`config.mk`:
```
export PLATFORM = asap7
export DESIGN_NAME = sprite_line_fetcher_flat
export DESIGN_NICKNAME = d
export VERILOG_FILES = /design/src/rtl/sprite_pkg.sv /design/src/rtl/sprite_line_fetcher_if.sv /design/src/rtl/sprite_line_fetcher.sv /design/src/flat_wrapper.sv
export SDC_FILE = /design/constraint.sdc
export NUM_CORES = 1
export LEC_CHECK = 0
export BUFFER_PORTS_ARGS = -buffer_cell BUFx4_ASAP7_75t_R
export CAP_MARGIN = 20
export CORE_AREA = 1.5 1.5 8.8 9
export CORNER = WC
export DETAILED_ROUTE_END_ITERATION = 10
export DIE_AREA = 0 0 10.3 10.5
export PLACE_DENSITY = 0.94
export SLEW_MARGIN = 25
export SYNTH_ARGS = -nofsm -noshare
export SYNTH_HDL_FRONTEND = slang
export SYNTH_SLANG_ARGS = --single-unit
```
`constraint.sdc`:
```
# times in ps, capacitances in fF
create_clock -name clock -period 945 [get_ports clock]
set_input_delay 141.75 -clock clock [delete_from_list [all_inputs] [get_ports clock]]
set_output_delay 141.75 -clock clock [all_outputs]
set_load 1 [all_outputs]
```
`src/rtl/sprite_pkg.sv`:
```
`default_nettype none
// ============================================================================
// Module   : sprite_pkg
// Purpose  : Sprite geometry, line width and fetcher state shared by storage,
//            SPI writer and line fetcher.
// Revision : 1.0
// ============================================================================
package sprite_pkg;

  localparam int SPRITE_NUM    = 8;
  localparam int SPRITE_WIDTH  = 32;
  localparam int SPRITE_HEIGHT = 32;
  localparam int SPRITE_SIZE   = SPRITE_WIDTH * SPRITE_HEIGHT;
  localparam int LINE_WIDTH    = 640;
  localparam logic [3:0] TRANSPARENT = 4'h0;

  localparam int ID_W   = $clog2(SPRITE_NUM);
  localparam int ROW_W  = $clog2(SPRITE_HEIGHT) + 1;
  localparam int COL_W  = $clog2(SPRITE_WIDTH);
  localparam int ADDR_W = $clog2(SPRITE_SIZE);
  localparam int X_W    = $clog2(LINE_WIDTH);

  typedef enum logic [1:0] {
    ST_IDLE  = 2'd0,
    ST_FETCH = 2'd1,
    ST_DRAIN = 2'd2,
    ST_DONE  = 2'd3
  } fetch_state_t;

  // Storage nibble address of a row/column; flip mirrors the column index.
  function automatic logic [ADDR_W-1:0] fetch_addr(
    input logic [ROW_W-1:0] row,
    input logic [COL_W-1:0] col,
    input logic             flip
  );
    logic [COL_W-1:0] c;
    c = flip ? (COL_W'(SPRITE_WIDTH - 1) - col) : col;
    return (ADDR_W'(row) * ADDR_W'(SPRITE_WIDTH)) + ADDR_W'(c);
  endfunction

endpackage
`default_nettype wire

```
`src/rtl/sprite_line_fetcher_if.sv`:
```
`default_nettype none
// ============================================================================
// Module   : sprite_line_fetcher_if
// Purpose  : Request, storage-read and line-buffer-write signals of the line
//            fetcher. Optional hflip port under SPRITE_HFLIP_EN.
// Revision : 1.0
// ============================================================================
interface sprite_line_fetcher_if;
  import sprite_pkg::*;

  logic              start;
  logic              ready;
  logic [ID_W-1:0]   sprite_id;
  logic [ROW_W-1:0]  row;
  logic [X_W-1:0]    x_pos;
`ifdef SPRITE_HFLIP_EN
  logic              hflip;
`endif
  logic [ID_W-1:0]   r_select;
  logic [ADDR_W-1:0] r_addr;
  logic [3:0]        r_data;
  logic              lb_w_en;
  logic [X_W-1:0]    lb_w_addr;
  logic [3:0]        lb_w_data;
  logic              done;

  // Environment side: scheduler, sprite storage and line buffer.
  modport master (
`ifdef SPRITE_HFLIP_EN
    output hflip,
`endif
    output start, sprite_id, row, x_pos, r_data,
    input  ready, done, r_select, r_addr, lb_w_en, lb_w_addr, lb_w_data
  );

  // Fetcher side.
  modport slave (
`ifdef SPRITE_HFLIP_EN
    input  hflip,
`endif
    input  start, sprite_id, row, x_pos, r_data,
    output ready, done, r_select, r_addr, lb_w_en, lb_w_addr, lb_w_data
  );

endinterface
`default_nettype wire

```
`src/rtl/sprite_line_fetcher.sv`:
```
`default_nettype none
// ============================================================================
// Module   : sprite_line_fetcher
// Purpose  : Fetches one sprite row from storage and writes its opaque pixels
//            into the scanline buffer. SPRITE_HFLIP_EN adds mirrored drawing.
// Revision : 1.0
// ============================================================================
module sprite_line_fetcher
  import sprite_pkg::*;
(
  input  logic                 clock,
  input  logic                 reset_n,
  sprite_line_fetcher_if.slave fetch_if
);

  fetch_state_t      r_state;
  logic              r_ready;
  logic              r_done;
  logic [ID_W-1:0]   r_select;
  logic [ADDR_W-1:0] r_addr;
  logic [ROW_W-1:0]  r_row;
  logic [X_W-1:0]    r_x;
  logic              r_hflip;
  logic [COL_W-1:0]  r_col;
  logic              r_valid_d;
  logic [COL_W-1:0]  r_col_d;

  logic              w_hflip_in;
  logic              w_row_ok;
  logic [COL_W-1:0]  w_col_next;
  logic [X_W:0]      w_sum;
  logic              w_in_line;
  logic              w_wen;

`ifdef SPRITE_HFLIP_EN
  assign w_hflip_in = fetch_if.hflip;
`else
  assign w_hflip_in = 1'b0;
`endif

  assign w_row_ok   = (fetch_if.row < ROW_W'(SPRITE_HEIGHT));
  assign w_col_next = r_col + COL_W'(1);

  // Control FSM; r_col is the column whose address is on r_addr.
  always_ff @(posedge clock or negedge reset_n) begin
    if (!reset_n) begin
      r_state  <= ST_IDLE;
      r_ready  <= 1'b1;
      r_done   <= 1'b0;
      r_select <= '0;
      r_addr   <= '0;
      r_row    <= '0;
      r_x      <= '0;
      r_hflip  <= 1'b0;
      r_col    <= '0;
    end else begin
      case (r_state)
        ST_IDLE: begin
          if (fetch_if.start) begin
            r_row   <= fetch_if.row;
            r_x     <= fetch_if.x_pos;
            r_hflip <= w_hflip_in;
            r_ready <= 1'b0;
            if (w_row_ok) begin
              r_state  <= ST_FETCH;
              r_col    <= '0;
              r_select <= fetch_if.sprite_id;
              r_addr   <= fetch_addr(fetch_if.row, '0, w_hflip_in);
            end else begin
              r_state <= ST_DONE;
              r_done  <= 1'b1;
            end
          end
        end
        ST_FETCH: begin
          if (r_col == COL_W'(SPRITE_WIDTH - 1)) begin
            r_state <= ST_DRAIN;
          end else begin
            r_col  <= w_col_next;
            r_addr <= fetch_addr(r_row, w_col_next, r_hflip);
          end
        end
        ST_DRAIN: begin
          r_state <= ST_DONE;
          r_done  <= 1'b1;
        end
        ST_DONE: begin
          r_state <= ST_IDLE;
          r_done  <= 1'b0;
          r_ready <= 1'b1;
        end
        default: begin
          r_state <= ST_IDLE;
          r_done  <= 1'b0;
          r_ready <= 1'b1;
        end
      endcase
    end
  end

  // Read-latency stage: tags the returning nibble with its screen column.
  always_ff @(posedge clock or negedge reset_n) begin
    if (!reset_n) begin
      r_valid_d <= 1'b0;
      r_col_d   <= '0;
    end else begin
      r_valid_d <= (r_state == ST_FETCH);
      r_col_d   <= r_col;
    end
  end

  assign w_sum     = {1'b0, r_x} + (X_W+1)'(r_col_d);
  assign w_in_line = (w_sum < (X_W+1)'(LINE_WIDTH));
  assign w_wen     = r_valid_d && (fetch_if.r_data != TRANSPARENT) && w_in_line;

  assign fetch_if.ready     = r_ready;
  assign fetch_if.done      = r_done;
  assign fetch_if.r_select  = r_select;
  assign fetch_if.r_addr    = r_addr;
  assign fetch_if.lb_w_en   = w_wen;
  assign fetch_if.lb_w_addr = r_valid_d ? w_sum[X_W-1:0] : '0;
  assign fetch_if.lb_w_data = r_valid_d ? fetch_if.r_data : 4'h0;

endmodule
`default_nettype wire
```
`src/flat_wrapper.sv`:
```
// flat-port wrapper written by rule: the top's interface ports become plain ports
module sprite_line_fetcher_flat import sprite_pkg::*;
  (clock, reset_n, fetch_if_start, fetch_if_sprite_id, fetch_if_row, fetch_if_x_pos, fetch_if_r_data, fetch_if_ready, fetch_if_done, fetch_if_r_select, fetch_if_r_addr, fetch_if_lb_w_en, fetch_if_lb_w_addr, fetch_if_lb_w_data);
  sprite_line_fetcher_if fetch_if_i ();
  input  logic clock;
  input  logic reset_n;
  input wire logic [$bits(fetch_if_i.start)-1:0] fetch_if_start;
  input wire logic [$bits(fetch_if_i.sprite_id)-1:0] fetch_if_sprite_id;
  input wire logic [$bits(fetch_if_i.row)-1:0] fetch_if_row;
  input wire logic [$bits(fetch_if_i.x_pos)-1:0] fetch_if_x_pos;
  input wire logic [$bits(fetch_if_i.r_data)-1:0] fetch_if_r_data;
  output wire logic [$bits(fetch_if_i.ready)-1:0] fetch_if_ready;
  output wire logic [$bits(fetch_if_i.done)-1:0] fetch_if_done;
  output wire logic [$bits(fetch_if_i.r_select)-1:0] fetch_if_r_select;
  output wire logic [$bits(fetch_if_i.r_addr)-1:0] fetch_if_r_addr;
  output wire logic [$bits(fetch_if_i.lb_w_en)-1:0] fetch_if_lb_w_en;
  output wire logic [$bits(fetch_if_i.lb_w_addr)-1:0] fetch_if_lb_w_addr;
  output wire logic [$bits(fetch_if_i.lb_w_data)-1:0] fetch_if_lb_w_data;
  assign fetch_if_i.start = fetch_if_start;
  assign fetch_if_i.sprite_id = fetch_if_sprite_id;
  assign fetch_if_i.row = fetch_if_row;
  assign fetch_if_i.x_pos = fetch_if_x_pos;
  assign fetch_if_i.r_data = fetch_if_r_data;
  assign fetch_if_ready = fetch_if_i.ready;
  assign fetch_if_done = fetch_if_i.done;
  assign fetch_if_r_select = fetch_if_i.r_select;
  assign fetch_if_r_addr = fetch_if_i.r_addr;
  assign fetch_if_lb_w_en = fetch_if_i.lb_w_en;
  assign fetch_if_lb_w_addr = fetch_if_i.lb_w_addr;
  assign fetch_if_lb_w_data = fetch_if_i.lb_w_data;
  sprite_line_fetcher u_core (.clock(clock), .reset_n(reset_n), .fetch_if(fetch_if_i));
endmodule
```
==> results of run 1 <==
[state kept, by name (all words and copies together), names as in the netlist]
signal and count:
u_core.fetch_if.ready 1, u_core.r_col_d 5, u_core.r_valid_d 1, u_core.r_state 2, u_core.r_x 10, u_core.fetch_if.done 1, u_core.fetch_if.r_addr 6, u_core.r_row 5
u_core.fetch_if.r_select 3, u_core.r_col 4
[cell usage in the layout (no fill, tap or decap), types with 4 or more instances in the layout]
cell	n
BUFx4	55
DFFASRHQNx1	38
TIEHIx1	38
AO21x1	25
NOR2x1	24
INVx1	22
AND2x2	13
OA21x2	13
NAND2x1	10
OR2x2	9
XOR2x2	7
BUFx2	6
OAI21x1	5
OR3x1	4
AND3x1	4
[power breakdown]
part | leakage, nW | switching [W] | internal [W]
Clock | 8.02 | 0.0000106 | 0.00000703
Combinational | 278 | 0.0000522 | 0.0000820
Sequential | 90.3 | 0.0000203 | 0.0000641
[stage by stage]
stage	power, W	cell area (sq um)
finish	0.000237	38.5
global route	0.000247	38.5
CTS	0.000238	38.5
detailed placement	0.000221	37.9
global placement	0.000217	37.9
floorplan	0.000188	31.8
[worst min-delay path by stage]
stage	from	endpoint	slack, ps	cells past startpoint
2_1_floorplan	u_core.fetch_if.ready$_DFFE_PN1P_	u_core.fetch_if.ready$_DFFE_PN1P_	86	1
3_3_place_gp	u_core.fetch_if.r_addr[4]$_DFFE_PN0P_	u_core.r_col_d[4]$_DFF_PN0_	88	1
4_1_cts	u_core.fetch_if.r_addr[4]$_DFFE_PN0P_	u_core.r_col_d[4]$_DFF_PN0_	82	1
3_5_place_dp	u_core.fetch_if.r_addr[4]$_DFFE_PN0P_	u_core.r_col_d[4]$_DFF_PN0_	88	1
5_1_grt	reset_n	u_core.r_row[2]$_DFFE_PN0P_	79	1
6_report	reset_n	u_core.fetch_if.r_addr[8]$_DFFE_PN0P_	81	1
[synthesized netlist by cell type, drive strengths merged]
master / number / area (sq um)
INV: 23 / 1.02
TIEHI: 1 / 0.0437
AO22: 1 / 0.131
OR3: 4 / 0.350
OA211: 2 / 0.233
XNOR2: 3 / 0.481
AO21: 26 / 2.29
FA: 1 / 0.204
AO32: 2 / 0.233
XOR2: 7 / 1.12
NAND3: 1 / 0.160
OAI21: 5 / 0.583
OA22: 2 / 0.292
AND3: 5 / 0.452
NOR2: 24 / 2.10
NAND2: 10 / 0.875
OA222: 1 / 0.175
OR5: 1 / 0.117
OA21: 13 / 1.33
AND2: 13 / 1.14
OR2: 9 / 0.787
BUF: 11 / 1.11
AOI22: 1 / 0.146
MAJ: 3 / 0.394
DFFASRHQN: 38 / 14.4
[critical path, cell delays in order, from the launching register on]
cell	delay, ps
DFFASRHQNx1	129
OA211x2	62
OR3x1	56
OA22x2	61
XOR2x2	56
AND2x2	28
BUFx4	34
[cell families after synthesis]
kind of cell,after synthesis
other,1
buffers and inverters,34
DFF,38
xor gates and xnor gates,10
and+or+nand+nor,67
adders and majority gates,4
AOI/OAI and AO/OA,53
[layout make-up]
class	instances	area [sq um]
well taps	54	1.57
repair buffers	56	5.69
clock buffers	6	0.539
multi-input cells	134	13.6
fillers	274	14.3
tie cells	38	1.66
inverters	23	1.02
flip-flops and latches	38	14.4
[layer usage]
layer,vias to the layer above,global-route usage (%),wire length (microns)
M3,123,14.0,284
M6,0,0,0
M1,803,-,-
M7,-,0,0
M4,34,2.70,54
M5,0,2.77,33
M2,1094,12.9,185
==> results by group, run 1 <==
GRT
  – Number of global-route vias before repair: 2071
  – First-pass GRT wire length: 940 microns
  – Pin count of the biggest net entering global routing: 39
  – Total Routing Usage GR: 6.64%
  – Gr ovfl total: 0

Floorplanning
  – Die H: 10.5 microns
  – Num rows: 27
  – Initial Util: 57.2%
  – Ports: 56
  – Die X: 10.3 microns
  – Core Region: 52.8 sq um
  – Die area: 108 sq um

Synth
  – Yosys reg bits: 38
  – Mapped Area: 30.2 sq um
  – Simple-Gate Fraction of Synth Area: 19.8%
  – Syn_area_per_cell: 0.146 sq um
  – Netlist cell types: 31
  – Cells after Synth: 207
  – XOR/XNOR share of the synthesized area: 5.32%
  – Largest family of logic cells by synthesized area: simple AND/OR/NAND/NOR gates
  – Adder-cell share of the synthesized area: 1.98%
  – Sequential fraction of the synthesis area: 47.8%
  – Yosys synthesis warning count: 1
  – Compound-Gate Fraction of Synth Area: 17.9%

Finish
  – ANT cells: 0
  – Post-layout util: 72.9%
  – Fraction of layout cells with a size suffix above 1: 40.0%
  – Count of nets after finishing: 323
  – Fin cells: 349
  – P&R area growth vs syn: 27.5%

Setup path
  – Crit path capture type: output pin
  – Worst reg-to-reg setup slack: 501 ps
  – End of the worst register-to-register path: u_core.r_col[2]$_DFFE_PN0P_
  – Worst EP arrival: 502 ps
  – RR Startpoint: u_core.r_col[1]$_DFFE_PN0P_
  – Critical Path Start: u_core.r_x[2]$_DFFE_PN0P_
  – CP required: 803 ps
  – CP Max Fanout: 7
  – WS Path Type: reg -> out
  – Setup crit start kind: flip-flop
  – Reg2reg path depth: 5
  – Capture point of the worst path: fetch_if_lb_w_addr[7]

STA
  – Pins Over Slew Limit: 0
  – # setup viols final: 0
  – Fmax: 1550 MHz
  – Final period util: 68.1%
  – Setup TNS Final: 0 ps
  – RSZ-0062 raised after global routing: no
  – Worst-margin pin slew: 167 ps
  – Hold Slack: 80.6 ps
  – Final hold violation count: 0
  – Final WS setup: 301 ps
  – Worst clock skew: 7.02 ps
  – Relative slew slack: 47.8%
  – Post-layout minimum cycle time: 644 ps

Clocking
  – Number of setup buffers added after CTS: 0
  – CTS buffer count: 5
  – Htree depth: 2
  – Clock Path Buffers: 2
  – CTS tree: built
  – Worst-path clk slew: 48 ps
  – Clock sinks: 38
  – Hold-fix buffer count after cts: 0
  – Root Driver: BUFx2
  – Worst skew pair latency: 75 ps
  – Post-CTS Resized: 0

Pwr
  – Peak supply drop: 1.45 mV
  – Cell Pwr Density: 6150 nW/um^2
  – Cell leakage power: 377 nW

Run
  – Max-cap viol count: 0

Placement
  – Placed insts: 343
  – Placer Congestion: 0.519
  – DP HPWL: 450 microns
  – Pre-CTS setup slack: 392 ps
  – IO buf count: 55

Route
  – Vias: 2054
  – DRT Pass-1 Iters: 3
  – DRC errors left: 0
  – Avg WL per Cell: 1.59 microns
  – Routed vias/inst: 5.89
  – ANT nets after route: 0
  – DRC violation total after the first TritonRoute iteration: 42
  – Post-Route WL: 556 microns

Run status
  – Status: completed

Min path
  – Min-delay worst type: in -> async
(Power assumes the default switching activity.)
==> run 2, diff against run 1 <==
--- a/config.mk
+++ b/config.mk
@@ -7,11 +7,11 @@
 export LEC_CHECK = 0
 export BUFFER_PORTS_ARGS = -buffer_cell BUFx4_ASAP7_75t_R
 export CAP_MARGIN = 20
-export CORE_AREA = 1.5 1.5 8.8 9
+export CORE_AREA = 1.5 1.5 9.1 9.3
 export CORNER = WC
 export DETAILED_ROUTE_END_ITERATION = 10
-export DIE_AREA = 0 0 10.3 10.5
-export PLACE_DENSITY = 0.94
+export DIE_AREA = 0 0 10.6 10.8
+export PLACE_DENSITY = 0.89
 export SLEW_MARGIN = 25
 export SYNTH_ARGS = -nofsm -noshare
 export SYNTH_HDL_FRONTEND = slang
==> constraint.sdc (replaced) <==
# times in ps, capacitances in fF
create_clock -name clock -period 600 [get_ports clock]
set_input_delay 90 -clock clock [delete_from_list [all_inputs] [get_ports clock]]
set_output_delay 90 -clock clock [all_outputs]
set_load 1 [all_outputs]
==> results by group, run 2 (same netlist as run 1, synthesis figures left out) <==
Finish
  – Count of nets after finishing: 325
  – ANT cells: 0
  – Largest regs: u_core.r_x x10, u_core.fetch_if.r_addr x6
  – Post-layout util: 67.6%
  – Fin cells: 354
  – Register with the most flip-flops: u_core.r_x
  – Fraction of layout cells with a size suffix above 1: 40.6%
  – Final-layout fill cell count: 317
  – Commonest cells after routing, fill and taps aside: BUFx4, DFFASRHQNx1, TIEHIx1
  – Commonest non-fill, non-tap cell in the layout: BUFx4
  – Max FFs per register: 10
  – P&R area growth vs syn: 28.1%

GRT
  – Number of global-route vias before repair: 1985
  – Pin count of the biggest net entering global routing: 39
  – GRT Max-Usage Layer: M3
  – M4 Use GR: 2.80%
  – Gr ovfl total: 0
  – Total Routing Usage GR: 6.23%
  – M2 Usage GRT: 12.1%
  – M3 Resource Use GR: 13.4%
  – First-pass GRT wire length: 910 microns

Setup path
  – CP Max Fanout: 7
  – Worst EP arrival: 497 ps
  – CP required: 510 ps
  – Crit path capture type: output pin
  – WS Path Type: reg -> out
  – Setup crit start kind: flip-flop
  – Worst reg-to-reg setup slack: 156 ps

Floorplanning
  – Initial Util: 52.8%
  – Core Region: 57.2 sq um
  – Die X: 10.6 microns
  – Die H: 10.8 microns
  – Die area: 114 sq um
  – Num rows: 28
  – Ports: 56

Route
  – DRC errors left: 0
  – ANT nets after route: 0
  – Vias: 2039
  – DRT Pass-1 Iters: 2
  – Avg WL per Cell: 1.58 microns
  – Routed vias/inst: 5.76
  – DRC violation total after the first TritonRoute iteration: 41
  – Post-Route WL: 560 microns

Clocking
  – Post-CTS Resized: 0
  – Worst-path clk slew: 47 ps
  – Number of setup buffers added after CTS: 0
  – Clock sinks: 38
  – Worst skew pair latency: 75 ps
  – Htree depth: 2
  – Hold-fix buffer count after cts: 0
  – CTS buffer count: 5
  – Root Driver: BUFx2
  – Clock Path Buffers: 2
  – CTS tree: built

Placement
  – DP HPWL: 445 microns
  – IO buf count: 55
  – Placed insts: 345
  – Placer Congestion: 0.509

STA
  – Pins Over Slew Limit: 0
  – Relative slew slack: 49.5%
  – # setup viols final: 0
  – Final hold violation count: 0
  – Worst-margin pin slew: 162 ps
  – Fmax: 1700 MHz
  – Final period util: 97.8%
  – Worst clock skew: 6.62 ps
  – Post-layout minimum cycle time: 587 ps

Pwr
  – Clock network power share: 7.0%
  – Pwr Total: 0.000371 W
  – Switching power share of the total: 35.2%
  – Peak supply drop: 1.89 mV
  – Flop pwr share: 35.6%
  – Comb pwr share: 57.4%
  – Net Sw Power: 0.000131 W
  – Cell Pwr Density: 9610 nW/um^2
  – Cell leakage power: 378 nW
  – Int Power: 0.000240 W

Run status
  – Status: completed

Min path
  – Min-delay worst type: in -> async

Run
  – Max-cap viol count: 0
[run 2: power groups by stage]
stage | combinational [W] | clock (W) | sequential, W
floorplan | 0.000167 | 0 | 0.000128
global placement | 0.000210 | 0 | 0.000133
detailed placement | 0.000212 | 0 | 0.000134
CTS | 0.000213 | 0.0000266 | 0.000133
global route | 0.000225 | 0.0000285 | 0.000134
finish | 0.000213 | 0.0000259 | 0.000132
[run 2: cell type report]
cell class / count / area (sq um) / area share [%]
flip-flops and latches: 38 / 14.4 / 37.3
multi-input cells: 134 / 13.6 / 35.2
repair buffers: 58 / 5.83 / 15.1
tie cells: 38 / 1.66 / 4.30
well taps: 56 / 1.63 / 4.22
inverters: 23 / 1.02 / 2.64
clock buffers: 7 / 0.510 / 1.32
[run 2: metal layers]
metal	wire [microns]	vias up	share of wire, %
M7	0	-	0
M6	0	0	0
M5	24	0	4.3
M4	52	25	9.3
M3	285	106	51
M2	198	1100	35
M1	-	808	-
[run 2: worst max-delay path: stages (launching register included)]
cell,delay [ps]
DFFASRHQNx1,129
OA211x2,66
OR3x1,50
OA22x2,59
XOR2x2,55
AND2x2,28
BUFx4,33
[run 2: path summary, 6_finish.rpt]
kind | start | endpoint | cells past startpoint
min in group clock | fetch_if_sprite_id[0] | u_core.fetch_if.r_select[0]$_DFFE_PN0P_ | 2
max in group asynchronous | reset_n | u_core.fetch_if.ready$_DFFE_PN1P_ | 1
worst max-delay path | u_core.r_x[2]$_DFFE_PN0P_ | fetch_if_lb_w_addr[7] | 6
worst max register to register | u_core.r_col[0]$_DFFE_PN0P_ | u_core.r_col[2]$_DFFE_PN0P_ | 5
worst min-delay path | reset_n | u_core.fetch_if.r_addr[8]$_DFFE_PN0P_ | 1
worst min register to register | u_core.fetch_if.r_addr[4]$_DFFE_PN0P_ | u_core.r_col_d[4]$_DFF_PN0_ | 1
[run 2: metrics by stage]
step	TNS (ps)	setup slack [ps]	hold slack [ps]	instance area [sq um]
after CTS	0	9.25	30.6	38.5
after detailed placement	0	103	88.6	38.0
after floorplan	0	128	47.2	31.8
after global routing	-3.42	-2.13	25.7	38.7
after global placement	0	106	87.9	38.0
final	0	13.4	29.4	38.7
==> run 3, diff against run 2 <==
--- a/config.mk
+++ b/config.mk
@@ -7,11 +7,11 @@
 export LEC_CHECK = 0
 export BUFFER_PORTS_ARGS = -buffer_cell BUFx4_ASAP7_75t_R
 export CAP_MARGIN = 20
-export CORE_AREA = 1.5 1.5 9.1 9.3
+export CORE_AREA = 1.5 1.5 9.7 9.9
 export CORNER = WC
 export DETAILED_ROUTE_END_ITERATION = 10
-export DIE_AREA = 0 0 10.6 10.8
-export PLACE_DENSITY = 0.89
+export DIE_AREA = 0 0 11.2 11.4
+export PLACE_DENSITY = 0.79
 export SLEW_MARGIN = 25
 export SYNTH_ARGS = -nofsm -noshare
 export SYNTH_HDL_FRONTEND = slang
==> results by group, run 3 (same netlist as run 1, synthesis figures left out) <==
Clocking
  – Clock sinks: 38
  – Worst skew pair latency: 76 ps
  – Htree depth: 2
  – Post-CTS Resized: 0
  – Clock Path Buffers: 2
  – Root Driver: BUFx2
  – Worst-path clk slew: 49 ps
  – CTS tree: built
  – Hold-fix buffer count after cts: 0
  – CTS buffer count: 5

Setup path
  – Crit path capture type: output pin
  – Slowest stage delay, CP: 125 ps
  – Worst EP arrival: 492 ps
  – CP Max Fanout: 7
  – CP bufs+invs: 1
  – Setup crit start kind: flip-flop
  – Crit-path slowest cell: DFFASRHQNx1
  – CP required: 510 ps
  – WS Path Type: reg -> out
  – Sequence of cells on the critical path: OA222x2 -> OR3x1 -> OA22x2 -> XOR2x2 -> AND2x2 -> BUFx4
  – Worst path top cell family by delay: flip-flops

Finish
  – P&R area growth vs syn: 29.2%
  – Final-layout fill cell count: 376
  – Count of nets after finishing: 328
  – Largest regs: u_core.r_x x10, u_core.fetch_if.r_addr x6
  – Commonest cells after routing, fill and taps aside: BUFx4, DFFASRHQNx1, TIEHIx1
  – FF/Latch Area: 14.4 sq um
  – Register with the most flip-flops: u_core.r_x
  – Commonest non-fill, non-tap cell in the layout: BUFx4
  – Fin cells: 361
  – Fraction of layout cells with a size suffix above 1: 41.2%
  – Final instance area: 39.0 sq um
  – Multi-input logic area: 13.6 sq um
  – Max FFs per register: 10
  – ANT cells: 0

STA
  – Worst clock skew: 6.94 ps
  – Post-layout minimum cycle time: 582 ps
  – Worst-margin pin slew: 159 ps
  – Pins Over Slew Limit: 0
  – Final period util: 97.0%
  – Setup TNS Final: 0 ps
  – # setup viols final: 0
  – Relative slew slack: 50.4%
  – Final WS setup: 18.2 ps
  – Fmax: 1720 MHz
  – Final hold violation count: 0

GRT
  – First-pass GRT wire length: 917 microns
  – Gr ovfl total: 0
  – Number of global-route vias before repair: 2017
  – Total Routing Usage GR: 5.45%
  – Pin count of the biggest net entering global routing: 39

Route
  – Avg WL per Cell: 1.55 microns
  – Vias: 2064
  – DRC errors left: 0
  – DRC violation total after the first TritonRoute iteration: 50
  – ANT nets after route: 0
  – DRT Pass-1 Iters: 4
  – Routed vias/inst: 5.72
  – Post-Route WL: 558 microns

Floorplanning
  – Die X: 11.2 microns
  – Ports: 56
  – Core Region: 66.0 sq um
  – Die area: 128 sq um
  – Die H: 11.4 microns
  – Num rows: 30
  – Initial Util: 45.7%

Pwr
  – Cell Pwr Density: 9580 nW/um^2
  – Peak supply drop: 2.09 mV
  – Cell leakage power: 380 nW

Min path
  – Min-delay worst type: in -> async

Run
  – Max-cap viol count: 0

Placement
  – IO buf count: 55
  – DP HPWL: 449 microns
  – Placer Congestion: 0.539
  – Placed instance area: 38.1 sq um
  – Pre-CTS setup slack: 104 ps
  – Placed insts: 349

Run status
  – Status: completed
[run 3: cell count changes in the layout (fill, tap and decap cells not counted), sizes merged]
cell  before  now
BUF       65   68
[run 3: report_power, final]
part	internal (W)	switching [W]	total [W]
clock	0.00000919	0.0000170	0.0000262
sequential	0.000101	0.0000313	0.000132
combinational	0.000132	0.0000829	0.000215
[run 3: per-stage QoR]
| stage | hold slack, ps | total power (W) | utilization (%) |
|---|---|---|---|
| floorplan | 47.2 | 0.000296 | - |
| global placement | 88.6 | 0.000344 | 57.7 |
| detailed placement | 90.7 | 0.000347 | 57.7 |
| CTS | 29.7 | 0.000372 | 58.5 |
| global route | 25.3 | 0.000390 | 59.0 |
| finish | 29.2 | 0.000373 | 59.0 |
[run 3: what timing repair did]
item | 4_1_cts | 5_1_grt
setup buffers | 0 | 5
hold endpoints to repair | 0 | 0
setup endpoints to repair | 0 | 3
[run 3: final timing paths]
check,start,end,slack (ps),cells after the start
worst min register to register,u_core.fetch_if.ready$_DFFE_PN1P_,u_core.fetch_if.ready$_DFFE_PN1P_,89,1
max in group asynchronous,reset_n,u_core.fetch_if.ready$_DFFE_PN1P_,495,1
worst max-delay path,u_core.r_x[2]$_DFFE_PN0P_,fetch_if_lb_w_addr[7],18,6
worst max register to register,u_core.r_col[0]$_DFFE_PN0P_,u_core.r_col[2]$_DFFE_PN0P_,157,5
worst min-delay path,reset_n,u_core.fetch_if.r_addr[8]$_DFFE_PN0P_,29,1
min in group clock,fetch_if_sprite_id[0],u_core.fetch_if.r_select[0]$_DFFE_PN0P_,48,2
[run 3: cell type report]
type	instances	area share [%]
Clock buffer	7	1.31
Inverter	23	2.62
Multi-Input combinational cell	134	34.9
Sequential cell	38	36.9
Tap cell	60	4.49
Tie cell	38	4.26
Timing Repair Buffer	61	15.5
[run 3: routing by layer]
metal,GRT usage (%),wire length [microns],part of all wire [%]
M2,11.3,204,37
M6,0,0,0
M7,0,0,0
M3,10.8,275,49
M4,2.71,53,9.5
M5,1.80,25,4.5
